===== config.mk =====
export PLATFORM = asap7
export DESIGN_NAME = id_ex_alu_issue
export DESIGN_NICKNAME = d
export VERILOG_FILES = /design/src/rtl/mips_pkg.sv /design/src/rtl/alu_ctrl_decode.sv /design/src/rtl/id_ex_alu_issue.sv
export SDC_FILE = /design/constraint.sdc
export NUM_CORES = 1
export LEC_CHECK = 0
export BUFFER_PORTS_ARGS = -buffer_cell BUFx2_ASAP7_75t_R
export CORE_ASPECT_RATIO = 1.2
export CORE_UTILIZATION = 30
export CORNER = TC
export DETAILED_ROUTE_END_ITERATION = 6
export GPL_TIMING_DRIVEN = 0
export PLACE_DENSITY = 0.62
export SLEW_MARGIN = 10
export SYNTH_ARGS = -nofsm -noshare
export SYNTH_HDL_FRONTEND = slang
export SYNTH_HIERARCHICAL = 1
export SYNTH_MINIMUM_KEEP_SIZE = 0
export SYNTH_SLANG_ARGS = --single-unit

===== constraint.sdc =====
# times in ps, capacitances in fF
create_clock -name clk -period 380 [get_ports clk]
set_clock_uncertainty 10 [all_clocks]
set_input_delay 19 -clock clk [delete_from_list [all_inputs] [get_ports clk]]
set_output_delay 19 -clock clk [all_outputs]
set_load 5 [all_outputs]

===== src/rtl/mips_pkg.sv =====
// mips_pkg
// Shared MIPS decode constants for the ID->EX issue stage: opcode and funct
// encodings, the 3-bit ALU control codes, the operand-2 source selector and
// the 16-bit immediate extension helpers.
package mips_pkg;

  // Primary opcodes (instr[31:26])
  localparam logic [5:0] OP_RTYPE = 6'b000000;
  localparam logic [5:0] OP_BEQ   = 6'b000100;
  localparam logic [5:0] OP_BNE   = 6'b000101;
  localparam logic [5:0] OP_ADDI  = 6'b001000;
  localparam logic [5:0] OP_SLTI  = 6'b001010;
  localparam logic [5:0] OP_ANDI  = 6'b001100;
  localparam logic [5:0] OP_ORI   = 6'b001101;
  localparam logic [5:0] OP_XORI  = 6'b001110;
  localparam logic [5:0] OP_LB    = 6'b100000;
  localparam logic [5:0] OP_LW    = 6'b100011;
  localparam logic [5:0] OP_SB    = 6'b101000;
  localparam logic [5:0] OP_SW    = 6'b101011;

  // R-type function codes (instr[5:0])
  localparam logic [5:0] F_SLL = 6'b000000;
  localparam logic [5:0] F_SRL = 6'b000010;
  localparam logic [5:0] F_ADD = 6'b100000;
  localparam logic [5:0] F_SUB = 6'b100010;
  localparam logic [5:0] F_AND = 6'b100100;
  localparam logic [5:0] F_OR  = 6'b100101;
  localparam logic [5:0] F_XOR = 6'b100110;
  localparam logic [5:0] F_SLT = 6'b101010;

  // ALU control codes understood by the 32-bit ALU
  localparam logic [2:0] ALU_ADD = 3'b000;
  localparam logic [2:0] ALU_AND = 3'b001;
  localparam logic [2:0] ALU_OR  = 3'b010;
  localparam logic [2:0] ALU_SLL = 3'b011;
  localparam logic [2:0] ALU_SLT = 3'b100;
  localparam logic [2:0] ALU_SRL = 3'b101;
  localparam logic [2:0] ALU_SUB = 3'b110;
  localparam logic [2:0] ALU_XOR = 3'b111;

  // Source of ALU operand 2
  typedef enum logic [1:0] {
    OP2_RT    = 2'd0,
    OP2_IMM   = 2'd1,
    OP2_SHAMT = 2'd2
  } op2_sel_e;

  function automatic logic [31:0] sign_ext16(input logic [15:0] v);
    return {{16{v[15]}}, v};
  endfunction

  function automatic logic [31:0] zero_ext16(input logic [15:0] v);
    return {16'h0000, v};
  endfunction

endpackage


===== src/rtl/alu_ctrl_decode.sv =====
// alu_ctrl_decode
// Purely combinational MIPS decoder for the ALU issue stage.
// Ports:
//   instr      in   raw 32-bit instruction
//   alu_ctrl   out  3-bit ALU control code
//   r1_rt      out  1 = operand 1 comes from rt (shifts), 0 = rs
//   r2_sel     out  operand 2 source (rt / extended immediate / shamt)
//   sign_ext   out  1 = sign-extend the immediate, 0 = zero-extend
//   dest_rt    out  1 = destination is rt (I-type), 0 = rd (R-type)
//   reg_write, mem_read, mem_write, mem_byte, is_branch, branch_ne
//              out  side-band controls for EX/MEM/WB
//   illegal    out  opcode/funct not supported by this datapath
module alu_ctrl_decode
  import mips_pkg::*;
(
  input  logic [31:0] instr,
  output logic [2:0]  alu_ctrl,
  output logic        r1_rt,
  output logic [1:0]  r2_sel,
  output logic        sign_ext,
  output logic        dest_rt,
  output logic        reg_write,
  output logic        mem_read,
  output logic        mem_write,
  output logic        mem_byte,
  output logic        is_branch,
  output logic        branch_ne,
  output logic        illegal
);

  logic [5:0] opcode;
  logic [5:0] funct;
  logic [4:0] rd;
  logic       unused_fields;

  assign opcode        = instr[31:26];
  assign funct         = instr[5:0];
  assign rd            = instr[15:11];
  assign unused_fields = ^{instr[25:16], instr[10:6]};

  // Defaults describe a harmless bubble; each supported encoding only
  // overrides what differs. Anything unmatched raises illegal with all
  // enables still low.
  always_comb begin
    alu_ctrl  = ALU_ADD;
    r1_rt     = 1'b0;
    r2_sel    = OP2_RT;
    sign_ext  = 1'b1;
    dest_rt   = 1'b0;
    reg_write = 1'b0;
    mem_read  = 1'b0;
    mem_write = 1'b0;
    mem_byte  = 1'b0;
    is_branch = 1'b0;
    branch_ne = 1'b0;
    illegal   = 1'b0;

    case (opcode)
      OP_RTYPE: begin
        // Writes to r0 are suppressed so the all-zero NOP is side-effect free
        reg_write = (rd != 5'd0);
        case (funct)
          F_ADD: alu_ctrl = ALU_ADD;
          F_SUB: alu_ctrl = ALU_SUB;
          F_AND: alu_ctrl = ALU_AND;
          F_OR:  alu_ctrl = ALU_OR;
          F_XOR: alu_ctrl = ALU_XOR;
          F_SLT: alu_ctrl = ALU_SLT;
          F_SLL: begin
            alu_ctrl = ALU_SLL;
            r1_rt    = 1'b1;
            r2_sel   = OP2_SHAMT;
          end
          F_SRL: begin
            alu_ctrl = ALU_SRL;
            r1_rt    = 1'b1;
            r2_sel   = OP2_SHAMT;
          end
          default: begin
            reg_write = 1'b0;
            illegal   = 1'b1;
          end
        endcase
      end
      OP_ADDI, OP_SLTI, OP_ANDI, OP_ORI, OP_XORI: begin
        r2_sel    = OP2_IMM;
        dest_rt   = 1'b1;
        reg_write = 1'b1;
        // Logical immediates are zero-extended, arithmetic ones sign-extended
        sign_ext  = (opcode == OP_ADDI) || (opcode == OP_SLTI);
        case (opcode)
          OP_SLTI: alu_ctrl = ALU_SLT;
          OP_ANDI: alu_ctrl = ALU_AND;
          OP_ORI:  alu_ctrl = ALU_OR;
          OP_XORI: alu_ctrl = ALU_XOR;
          default: alu_ctrl = ALU_ADD;
        endcase
      end
      OP_LW, OP_LB: begin
        r2_sel    = OP2_IMM;
        dest_rt   = 1'b1;
        reg_write = 1'b1;
        mem_read  = 1'b1;
        mem_byte  = (opcode == OP_LB);
      end
      OP_SW, OP_SB: begin
        r2_sel    = OP2_IMM;
        mem_write = 1'b1;
        mem_byte  = (opcode == OP_SB);
      end
      OP_BEQ, OP_BNE: begin
        alu_ctrl  = ALU_SUB;
        is_branch = 1'b1;
        branch_ne = (opcode == OP_BNE);
      end
      default: illegal = 1'b1;
    endcase
  end

endmodule


===== src/rtl/id_ex_alu_issue.sv =====
// id_ex_alu_issue
// ID->EX pipeline register feeding the 32-bit ALU. Decodes the instruction,
// muxes/extends the operands and registers everything with a valid/ready
// handshake, stall hold and flush kill.
// Ports:
//   clk, rst_n            clock, asynchronous active-low reset
//   id_valid / id_ready   upstream handshake (id_ready is combinational)
//   instr, rs_data, rt_data  instruction and register-file read values
//   flush                 kill the ID/EX contents at the next edge
//   ex_valid / ex_ready   downstream handshake (ex_ready=0 stalls)
//   alu_r1, alu_r2, alu_ctrl  ALU operands and control
//   dest_reg, reg_write, mem_read, mem_write, mem_byte, store_data,
//   is_branch, branch_ne  EX/MEM/WB side-band
//   illegal               one-cycle pulse when an unsupported op is captured
module id_ex_alu_issue
  import mips_pkg::*;
#(
  parameter int DATA_W     = 32,
  parameter int REG_ADDR_W = 5
) (
  input  logic                  clk,
  input  logic                  rst_n,
  input  logic                  id_valid,
  output logic                  id_ready,
  input  logic [31:0]           instr,
  input  logic [DATA_W-1:0]     rs_data,
  input  logic [DATA_W-1:0]     rt_data,
  input  logic                  flush,
  output logic                  ex_valid,
  input  logic                  ex_ready,
  output logic [DATA_W-1:0]     alu_r1,
  output logic [DATA_W-1:0]     alu_r2,
  output logic [2:0]            alu_ctrl,
  output logic [REG_ADDR_W-1:0] dest_reg,
  output logic                  reg_write,
  output logic                  mem_read,
  output logic                  mem_write,
  output logic                  mem_byte,
  output logic [DATA_W-1:0]     store_data,
  output logic                  is_branch,
  output logic                  branch_ne,
  output logic                  illegal
);

  logic [2:0]            dec_alu_ctrl;
  logic                  dec_r1_rt;
  logic [1:0]            dec_r2_sel;
  logic                  dec_sign_ext;
  logic                  dec_dest_rt;
  logic                  dec_reg_write;
  logic                  dec_mem_read;
  logic                  dec_mem_write;
  logic                  dec_mem_byte;
  logic                  dec_is_branch;
  logic                  dec_branch_ne;
  logic                  dec_illegal;

  logic [DATA_W-1:0]     imm_ext;
  logic [DATA_W-1:0]     op1;
  logic [DATA_W-1:0]     op2;
  logic [REG_ADDR_W-1:0] dest;
  logic                  capture;
  logic                  unused_fields;

  alu_ctrl_decode u_decode (
    .instr     (instr),
    .alu_ctrl  (dec_alu_ctrl),
    .r1_rt     (dec_r1_rt),
    .r2_sel    (dec_r2_sel),
    .sign_ext  (dec_sign_ext),
    .dest_rt   (dec_dest_rt),
    .reg_write (dec_reg_write),
    .mem_read  (dec_mem_read),
    .mem_write (dec_mem_write),
    .mem_byte  (dec_mem_byte),
    .is_branch (dec_is_branch),
    .branch_ne (dec_branch_ne),
    .illegal   (dec_illegal)
  );

  // Register indices for rs come from the register file already read
  assign unused_fields = ^instr[31:21];

  assign id_ready = !ex_valid || ex_ready;
  assign capture  = id_valid && id_ready;

  // Operand selection: shifts put rt in r1 and the shift amount in r2
  always_comb begin
    imm_ext = dec_sign_ext ? sign_ext16(instr[15:0]) : zero_ext16(instr[15:0]);
    op1     = dec_r1_rt ? rt_data : rs_data;
    case (dec_r2_sel)
      OP2_IMM:   op2 = imm_ext;
      OP2_SHAMT: op2 = {{(DATA_W-5){1'b0}}, instr[10:6]};
      default:   op2 = rt_data;
    endcase
    dest = dec_dest_rt ? instr[20:16] : instr[15:11];
  end

  // ID/EX register. Priority: reset, flush, capture, drain; a stall
  // (ex_valid with no ex_ready) falls through every branch and holds.
  // Flush and drain only clear the valid bit and enables, so the datapath
  // fields keep their last value while no instruction is present.
  always_ff @(posedge clk or negedge rst_n) begin
    if (!rst_n) begin
      ex_valid   <= 1'b0;
      alu_r1     <= '0;
      alu_r2     <= '0;
      alu_ctrl   <= ALU_ADD;
      dest_reg   <= '0;
      reg_write  <= 1'b0;
      mem_read   <= 1'b0;
      mem_write  <= 1'b0;
      mem_byte   <= 1'b0;
      store_data <= '0;
      is_branch  <= 1'b0;
      branch_ne  <= 1'b0;
      illegal    <= 1'b0;
    end else if (flush) begin
      ex_valid  <= 1'b0;
      reg_write <= 1'b0;
      mem_read  <= 1'b0;
      mem_write <= 1'b0;
      is_branch <= 1'b0;
      illegal   <= 1'b0;
    end else if (capture) begin
      // An unsupported instruction enters as a bubble flagged by illegal
      ex_valid   <= !dec_illegal;
      alu_r1     <= op1;
      alu_r2     <= op2;
      alu_ctrl   <= dec_alu_ctrl;
      dest_reg   <= dest;
      reg_write  <= dec_reg_write;
      mem_read   <= dec_mem_read;
      mem_write  <= dec_mem_write;
      mem_byte   <= dec_mem_byte;
      store_data <= rt_data;
      is_branch  <= dec_is_branch;
      branch_ne  <= dec_branch_ne;
      illegal    <= dec_illegal;
    end else if (id_ready) begin
      ex_valid  <= 1'b0;
      reg_write <= 1'b0;
      mem_read  <= 1'b0;
      mem_write <= 1'b0;
      is_branch <= 1'b0;
      illegal   <= 1'b0;
    end
  end

endmodule


==> flow_summary.ini, run 1 <==
[synth]
synth-seq-area-share_pct = 47.2
yosysTopAreaCell = DFFASRHQNx1
yosysMostFrequentCell = INVx1
synth_top_flop_cell = DFFASRHQNx1
yosys-top-cells-area = DFFASRHQNx1 (47%), INVx1 (7.9%), AO21x1 (6.9%)
avgSynthCellArea_um2 = 0.132
synth_top_area_share_pct = 47.2
synth_compound_area_share_pct = 24.3
synthArstFlopShare_pct = 100
synth.distinct_cells = 31
synth_comb_area_leader = compound AO/OA/AOI/OAI gates
yosys.area_share.adder_pct = 0
ys_seq_elements = 112
synth_xor_area_share_pct = 0.534
syn-cell-area_um2 = 90.0
ys_warn_count = 33
synth_common_cells = INVx1 (163), DFFASRHQNx1 (112), AO21x1 (71)
yosys.area_share.simple_pct = 15.4
syn_inst = 682

[cells_and_area]
final_cell_area_um2 = 133
antenna_cells = 0
finalNonFillerCells = 1380
multi_input_area_um2 = 36.2
nets = 1338
reg.largest.list = alu_r1: 32 flops, alu_r2: 32 flops, store_data: 32 flops
fill_cells = 1607
final_util_pct = 45.3
regArea_um2 = 42.5
drive_above_1_share_pct = 50.3
syn2layout_area_growth_pct = 47.7

[floorplanning]
fp.dieW_um = 17.8
fp.dieH_um = 21.0
row_count = 69
die_area_um2 = 374
initial_core_util_pct = 30.6
core-area_um2 = 294
io_pins = 214

[sta]
fmax_mhz = 3070
setup_slack_ps = 54.1
hold_violations = 0
max_slew_margin_pct = 40.0
worst_pin_slew_ps = 192
setup_viol = 0
period_share_pct = 85.8
period_needed_ps = 326
rsz0062_at_grt = no
slew_viol_final = 0

[critical_path]
crit_family = buffers and inverters
arrival_ps = 367
worst_setup_path_start_kind = primary input
worstPathRequired_ps = 421
critPathLaunch = instr[26]
worst_path_max_delay_cell = OR4x1
cpPeakStageDelay_ps = 55
r2r_start = ex_valid
crit_fanout = 10
critical_path_class = primary input to register
path_cells = BUFx2, BUFx2, XOR2x2, OR4x1, OA21x2, INVx1, INVx2, OR4x1, BUFx3, OA211x2, AOI21x1
cp_num_buf_inv = 5
critPathCaptureType = register

[routing]
wl_per_cell_um = 2.07
num_vias = 8310
firstDrtPassIters = 5
drt_iter0_drc = 144
viasPerCell = 6.02
wirelength_um = 2860
final_antenna_net_count = 0
drc = 0

[worst_hold_path]
min_from = instr[5]
holdCritPathClass = primary input to register

[global_route]
grt_max_degree = 43
track_usage_pct = 9.22
grt_first_pass_wirelength_um = 4280
grt_remaining_overflow = 0
first_global_vias = 7924

[clock_tree]
cts_setup_buffers = 0
ctsResizeCount = 0
cts_max_level = 3
clock_sinks = 112
insertion_delay_ps = 71
cts_buffer_depth = 2
tritoncts = done
cts_made_buffers = 9
cts_root_buf = BUFx4
clk_pin_slew_ps = 35
cts-hold-fix-buffers = 221

[run_status]
outcome = finished clean

[place]
dp_hpwl_um = 2150
port_buffers = 206
place_ws_ps = -2.08
dpl.cell_count = 1139
dpl_cell_area_um2 = 115
globalplace.congestion = 0.557

[job]
cap_viol_max_count = 0

[pwr]
p_leak_nw = 99.9
pwr_density_cell_mw_per_mm2 = 7020
total_power_w = 0.000934
ir_worst_vdd_uv = 2330
-- worst paths after layout --
check | endpoint | slack, ps | depth (start not counted)
worst max-delay path | alu_r2[29] | 54 | 11
worst min-delay path | alu_r2[5] | 2 | 4
worst max register to register | alu_r1[4] | 78 | 9
worst min register to register | alu_r2[25] | 46 | 1
max in group asynchronous | store_data[14] | 271 | 7
min in group asynchronous | alu_r1[26] | 19 | 6
-- through the flow --
stage,setup TNS (ps),hold slack [ps]
after floorplan,0,-12.2
after global placement,-6.07,26.4
after detailed placement,-6.97,27.3
after CTS,0,0.169
after global routing,0,0.291
final,0,2.32
-- cell usage in the layout, fill, tap and decap left out, drive strengths merged, types with 10 or more instances in the layout --
cell type / count
BUF: 486
INV: 169
DFFASRHQN: 112
TIEHI: 112
AO21: 71
AND2: 55
NAND2: 42
OA211: 38
AOI21: 38
OA21: 31
NOR2: 27
AO221: 16
OR3: 10
-- per-layer routing --
| layer | up-vias | GRT usage, % | routed length [um] |
|---|---|---|---|
| M2 | 4465 | 19.4 | 1020 |
| M7 | - | 0 | 0 |
| M1 | 3172 | - | - |
| M3 | 549 | 20.0 | 1450 |
| M4 | 124 | 2.78 | 263 |
| M6 | 0 | 0 | 0 |
| M5 | 0 | 2.54 | 122 |
-- kinds of logic (layout without fill, tap and decap cells) --
kind of cell,after synthesis,count (layout)
DFF,112,112
AOI/OAI and AO/OA,204,204
and+or+nand+nor,155,155
xor gates and xnor gates,3,3
buffers and inverters,207,656
other,1,112
-- final cells by class --
type,instances,area share (%)
flip-flops and latches,112,31.9
well taps,138,3.03
tie cells,112,3.68
clock inverters,5,0.504
plain buffers,42,3.02
repair buffers,433,24.2
inverters,165,5.47
multi-input cells,362,27.2
clock buffers,11,0.899
-- report_power, final --
part | internal [W] | switching, W | total (W)
Clock | 0.0000639 | 0.000127 | 0.000191
Combinational | 0.000157 | 0.000216 | 0.000373
Sequential | 0.000346 | 0.0000230 | 0.000369
Total | 0.000567 | 0.000366 | 0.000934
-- tightest hold or removal path: stages --
cell and delay (ps):
BUFx2 22, AO21x1 22, AO221x1 25, OA21x2 18
(Power assumes the default switching activity.)
==> inputs of run 2 (changes only) <==
--- a/config.mk
+++ b/config.mk
@@ -10,11 +10,9 @@
 export CORE_UTILIZATION = 30
 export CORNER = TC
 export DETAILED_ROUTE_END_ITERATION = 6
-export GPL_TIMING_DRIVEN = 0
+export GPL_TIMING_DRIVEN = 1
 export PLACE_DENSITY = 0.62
 export SLEW_MARGIN = 10
 export SYNTH_ARGS = -nofsm -noshare
 export SYNTH_HDL_FRONTEND = slang
-export SYNTH_HIERARCHICAL = 1
-export SYNTH_MINIMUM_KEEP_SIZE = 0
 export SYNTH_SLANG_ARGS = --single-unit
==> constraint.sdc (replaced) <==
# times in ps, capacitances in fF
create_clock -name clk -period 380 [get_ports clk]
set_clock_uncertainty 10 [all_clocks]
set_input_delay 76 -clock clk [delete_from_list [all_inputs] [get_ports clk]]
set_output_delay 76 -clock clk [all_outputs]
set_load 5 [all_outputs]
==> run 2 against run 1 <==
Net effect: sequential power shrank 1%; cell count shrank 24%; register-to-register slack lost 15 ps; flip-flop and latch count is the same; count of clock-buffer cells in the layout grew 1; critical path type is now register to register.
==> flow_summary.ini, run 2 <==
[clock_tree]
cts_buffer_depth = 2
insertion_delay_ps = 70
clock_sinks = 112
ctsResizeCount = 0
clk_pin_slew_ps = 33
cts_made_buffers = 9
cts_max_level = 3
cts-hold-fix-buffers = 0
cts_setup_buffers = 0
cts_root_buf = BUFx4
tritoncts = done

[sta]
final.hold.worst_slack_ps = 6.82
setup_viol = 0
setup_tns_ps = 0
period_share_pct = 83.4
slew_viol_final = 0
hold_violations = 0
max_slew_margin_pct = 60.8
fmax_mhz = 3150
worst_pin_slew_ps = 126
rsz0062_at_grt = no
period_needed_ps = 317

[routing]
wl_per_cell_um = 2.11
drt_iter0_drc = 167
num_vias = 6517
firstDrtPassIters = 4
viasPerCell = 6.19
wirelength_um = 2220
final_antenna_net_count = 0
drc = 0

[synth]
yosysMostFrequentCell = INVx1
synth_top_area_share_pct = 50.1
ys_warn_count = 1
avgSynthCellArea_um2 = 0.141
synth.distinct_cells = 35
syn_inst = 600
synthArstFlopShare_pct = 100
synth-seq-area-share_pct = 50.1
synth_common_cells = INVx1 (157), DFFASRHQNx1 (112), AND2x2 (43)
syn-cell-area_um2 = 84.7
synth_top_flop_cell = DFFASRHQNx1
yosys-top-cells-area = DFFASRHQNx1 (50%), INVx1 (8.1%), OA211x2 (5.1%)
yosysTopAreaCell = DFFASRHQNx1
ys_seq_elements = 112

[cells_and_area]
antenna_cells = 0
finalNonFillerCells = 1052
multi_input_area_um2 = 32.2
final_cell_area_um2 = 110
nets = 1014
final_cell_mix = BUFx2 (208), INVx1 (157), DFFASRHQNx1 (112), TIEHIx1 (112), AND2x2 (43)
syn2layout_area_growth_pct = 29.5
regArea_um2 = 42.5
drive_above_1_share_pct = 41.2
final_common_cell = BUFx2
final_util_pct = 39.7
fill_cells = 1440
reg.largest.list = alu_r1: 32 flops, alu_r2: 32 flops, store_data: 32 flops

[place]
dpl.cell_count = 1036
dpl_cell_area_um2 = 108
port_buffers = 208
globalplace.congestion = 0.559
dp_hpwl_um = 1690

[pwr]
pwr_density_cell_mw_per_mm2 = 7960
ir_worst_vdd_uv = 2040
p_leak_nw = 72.7

[floorplanning]
fp.dieH_um = 20.4
row_count = 67
die_area_um2 = 354
io_pins = 214
initial_core_util_pct = 30.6
fp.dieW_um = 17.3
core-area_um2 = 276

[critical_path]
worstPathRequired_ps = 421
arrival_ps = 358
worst_path_max_delay_cell = DFFASRHQNx1
crit_family = simple AND/OR/NAND/NOR gates
critical_path_class = register to register
crit_fanout = 44
path_cells = OR2x2, AND3x1, BUFx6f, OA211x2, AOI21x1
critPathCaptureType = register
cpPeakStageDelay_ps = 71
cp_num_buf_inv = 1
worst_setup_path_start_kind = register

[global_route]
first_global_vias = 6070
grt_max_degree = 56
grt_remaining_overflow = 0
grt_first_pass_wirelength_um = 3360
track_usage_pct = 7.63

[worst_hold_path]
holdCritPathClass = primary input to async pin

[run_status]
outcome = finished clean

[job]
cap_viol_max_count = 0
[run 2: layer usage]
layer | GRT usage [%] | vias to the layer above | wire length [um]
M1 | - | 2467 | -
M2 | 16.2 | 3526 | 807
M3 | 15.0 | 386 | 1060
M4 | 2.69 | 138 | 201
M5 | 3.62 | 0 | 157
M6 | 0 | 0 | 0
M7 | 0 | - | 0
[run 2: area by class of cell]
type	count	share of cell area, %
clock buffers	12	1.25
clock inverters	4	0.386
inverters	157	6.26
multi-input cells	292	29.4
flip-flops and latches	112	38.7
well taps	134	3.56
tie cells	112	4.47
repair buffers	229	16.0
[run 2: worst paths after layout]
| check | from | depth (start not counted) | endpoint | slack (ps) |
|---|---|---|---|---|
| min in group clk | id_valid | 3 | ex_valid | 15 |
| max | ex_valid | 5 | alu_r1[20] | 63 |
| min | rst_n | 1 | dest_reg[3] | 7 |
| min reg2reg | branch_ne | 1 | branch_ne | 45 |
| max in group asynchronous | rst_n | 2 | store_data[26] | 259 |
| max reg2reg | ex_valid | 5 | alu_r1[20] | 63 |
[run 2: logic make-up (layout without fill, tap and decap cells)]
family                 count (synthesis)  count (layout)  share of synthesized area, %
buffers and inverters                195             402                          11.8
AO/OA/AOI/OAI                        169             169                          24.5
AND/OR/NAND/NOR                      120             120                          12.9
flip-flops                           112             112                          50.1
XOR/XNOR                               3               3                         0.568
other                                  1             112                        0.0516
[run 2: worst register-to-register path: stages (launching register included)]
cell	delay (ps)
DFFASRHQNx1	71
OR2x2	34
AND3x1	45
BUFx6f	44
OA211x2	80
AOI21x1	14
[run 2: where the power goes]
part	switching, W	total [W]	internal (W)	leakage, nW
Sequential	0.0000218	0.000365	0.000343	19.6
Combinational	0.000194	0.000315	0.000121	50.8
Clock	0.000121	0.000194	0.0000724	2.23
Total	0.000337	0.000873	0.000536	72.7
[run 2: metrics by stage]
stage / total power, W / setup slack [ps]
3_5_place_dp: 0.000692 / 31.0
4_1_cts: 0.000882 / 72.4
6_report: 0.000873 / 62.9
3_3_place_gp: 0.000690 / 31.4
2_1_floorplan: 0.000586 / 58.2
5_1_grt: 0.000905 / 45.6
==> inputs of run 3 (changes only) <==
--- a/config.mk
+++ b/config.mk
@@ -5,13 +5,14 @@
 export SDC_FILE = /design/constraint.sdc
 export NUM_CORES = 1
 export LEC_CHECK = 0
+export ABC_AREA = 1
 export BUFFER_PORTS_ARGS = -buffer_cell BUFx2_ASAP7_75t_R
 export CORE_ASPECT_RATIO = 1.2
 export CORE_UTILIZATION = 30
 export CORNER = TC
 export DETAILED_ROUTE_END_ITERATION = 6
 export GPL_TIMING_DRIVEN = 1
-export PLACE_DENSITY = 0.62
+export PLACE_DENSITY = 0.63
 export SLEW_MARGIN = 10
 export SYNTH_ARGS = -nofsm -noshare
 export SYNTH_HDL_FRONTEND = slang
==> constraint.sdc (replaced) <==
# times in ps, capacitances in fF
create_clock -name clk -period 273 [get_ports clk]
set_clock_uncertainty 10 [all_clocks]
set_input_delay 54.6 -clock clk [delete_from_list [all_inputs] [get_ports clk]]
set_output_delay 54.6 -clock clk [all_outputs]
set_load 5 [all_outputs]
==> run 3 against run 2 <==
Net effect: the flow now finishes with violations (negative setup slack); flip-flop and latch count did not move; sequential power rose by 41%; non-clock buffer count rose by 82; fmax rose by 10%; die area rose by 12%; clock power rose by 33%; critical path depth rose by 2; worst setup slack got worse by 77 ps; power rose by 52%; wire length rose by 25%; synthesized cell count rose by 20%; sequential share of layout area fell by 6.4 points.
==> flow_summary.ini, run 3 <==
[run_status]
outcome = complete, but fails checks
violations = negative setup slack

[routing]
drc = 0
wl_per_cell_um = 2.21
firstDrtPassIters = 3
num_vias = 7939
wirelength_um = 2780
final_antenna_net_count = 0
viasPerCell = 6.30
drt_iter0_drc = 165

[synth]
synthArstFlopShare_pct = 100
ys_warn_count = 1
synth_common_cells = INVx1 (135), DFFASRHQNx1 (112), AO21x1 (106)
avgSynthCellArea_um2 = 0.133
ys_seq_elements = 112
syn_inst = 722
synth_top_flop_cell = DFFASRHQNx1
synth.distinct_cells = 32
synth_top_area_share_pct = 44.1
yosysTopAreaCell = DFFASRHQNx1
syn-cell-area_um2 = 96.3
yosys-top-cells-area = DFFASRHQNx1 (44%), AO21x1 (9.6%), AOI21x1 (6.4%)
synth-seq-area-share_pct = 44.1
yosysMostFrequentCell = INVx1

[critical_path]
path_cells = NOR2x1, INVx2, BUFx3, AND2x4, BUFx24, AO21x1, AO22x1
worstPathRequired_ps = 329
crit_family = buffers and inverters
arrival_ps = 344
worst_path_max_delay_cell = DFFASRHQNx1
cpPeakStageDelay_ps = 68
critPathCaptureType = register
crit_fanout = 38
critical_path_class = register to register
worst_setup_path_start_kind = register
cp_num_buf_inv = 3

[cells_and_area]
syn2layout_area_growth_pct = 36.6
antenna_cells = 0
nets = 1212
drive_above_1_share_pct = 34.9
reg.largest.list = alu_r1: 32 flops, alu_r2: 32 flops, store_data: 32 flops
final_util_pct = 41.5
final_cell_mix = BUFx2 (236), INVx1 (133), DFFASRHQNx1 (112), TIEHIx1 (112), AO21x1 (106)
multi_input_area_um2 = 45.3
fill_cells = 1705
finalNonFillerCells = 1260
final_common_cell = BUFx2
regArea_um2 = 42.5

[sta]
hold_violations = 0
setup_viol = 22
period_share_pct = 105
max_slew_margin_pct = 69.0
rsz0062_at_grt = yes
slew_viol_final = 0
setup_slack_ps = -14.2
worst_pin_slew_ps = 99.2
fmax_mhz = 3480
period_needed_ps = 287

[clock_tree]
cts_made_buffers = 9
insertion_delay_ps = 69
cts_buffer_depth = 2
clk_pin_slew_ps = 32
cts_root_buf = BUFx4
cts_max_level = 3
clock_sinks = 112
tritoncts = done

[floorplanning]
die_area_um2 = 397
core-area_um2 = 317
io_pins = 214
row_count = 72
fp.dieH_um = 21.6
fp.dieW_um = 18.4
initial_core_util_pct = 30.4

[place]
dp_hpwl_um = 2100
place_ws_ps = -42.5
port_buffers = 208
globalplace.congestion = 0.558
dpl.cell_count = 1211

[global_route]
grt_remaining_overflow = 0
first_global_vias = 7477
grt_max_degree = 40
track_usage_pct = 8.48
grt_first_pass_wirelength_um = 4180

[pwr]
p_leak_nw = 94.7
pwr_density_cell_mw_per_mm2 = 10100
ir_worst_vdd_uv = 3170

[worst_hold_path]
holdCritPathClass = primary input to register

[job]
cap_viol_max_count = 0
## run 3: timing repair
action	4_1_cts	5_1_grt
setup endpoints to repair	1	75
endpoints found under the hold margin	37	0
setup buffers	3	1
resized for setup	12	37
pin swaps	1	20
gates cloned	2	0
hold buffers	27	0
## run 3: stage by stage
step	power [W]	instance area, um2	setup TNS, ps	hold slack, ps
3_5_place_dp	0.00106	125	-1259	47.2
6_report	0.00132	132	-155	6.31
5_1_grt	0.00137	132	-523	0.382
3_3_place_gp	0.00105	125	-1036	47.2
2_1_floorplan	0.000880	102	-528	23.4
4_1_cts	0.00132	130	-16.1	3.00
## run 3: final cells by class
class                   instances  area share, %
well taps                     144           3.19
clock inverters                 2          0.122
multi-input cells             427           34.5
flip-flops and latches        112           32.3
inverters                     138           4.72
repair buffers                311           20.4
clock buffers                  14           1.13
tie cells                     112           3.72
## run 3: worst min-delay path, delay by kind of cell
kind / cells / cell delay (ps)
AOI/OAI and AO/OA: 2 / 35
buffers and inverters: 1 / 15
## run 3: logic make-up (layout without fill, tap and decap cells)
kind of cell           after synthesis  count (layout)  share of synthesized area (%)
flip-flops                         112             112                           44.1
AO/OA/AOI/OAI                      224             224                           24.5
other                                1             112                         0.0454
buffers and inverters              182             465                           10.2
AND/OR/NAND/NOR                    203             203                           21.1
## run 3: where the power goes
group / total, W / internal (W) / switching (W)
clock: 0.000258 / 0.0000984 / 0.000159
sequential: 0.000514 / 0.000479 / 0.0000349
combinational: 0.000553 / 0.000210 / 0.000342
total: 0.00132 / 0.000788 / 0.000536
## run 3: final timing paths
kind	end	cells past startpoint	startpoint	slack (ps)
worst min register to register	mem_byte	1	mem_byte	45
worst min-delay path	alu_r1[2]	3	rs_data[2]	6
min in group asynchronous	alu_r1[16]	3	rst_n	9
max in group asynchronous	alu_r2[24]	3	rst_n	195
worst max register to register	alu_r1[22]	7	ex_valid	-14
worst max-delay path	alu_r1[22]	7	ex_valid	-14
## run 3: routing by layer
metal  global-route usage, %  wire length (um)
M4                      2.40               224
M5                      2.65               134
M7                         0                 0
M2                      18.3              1020
M3                      17.9              1410
M6                         0                 0
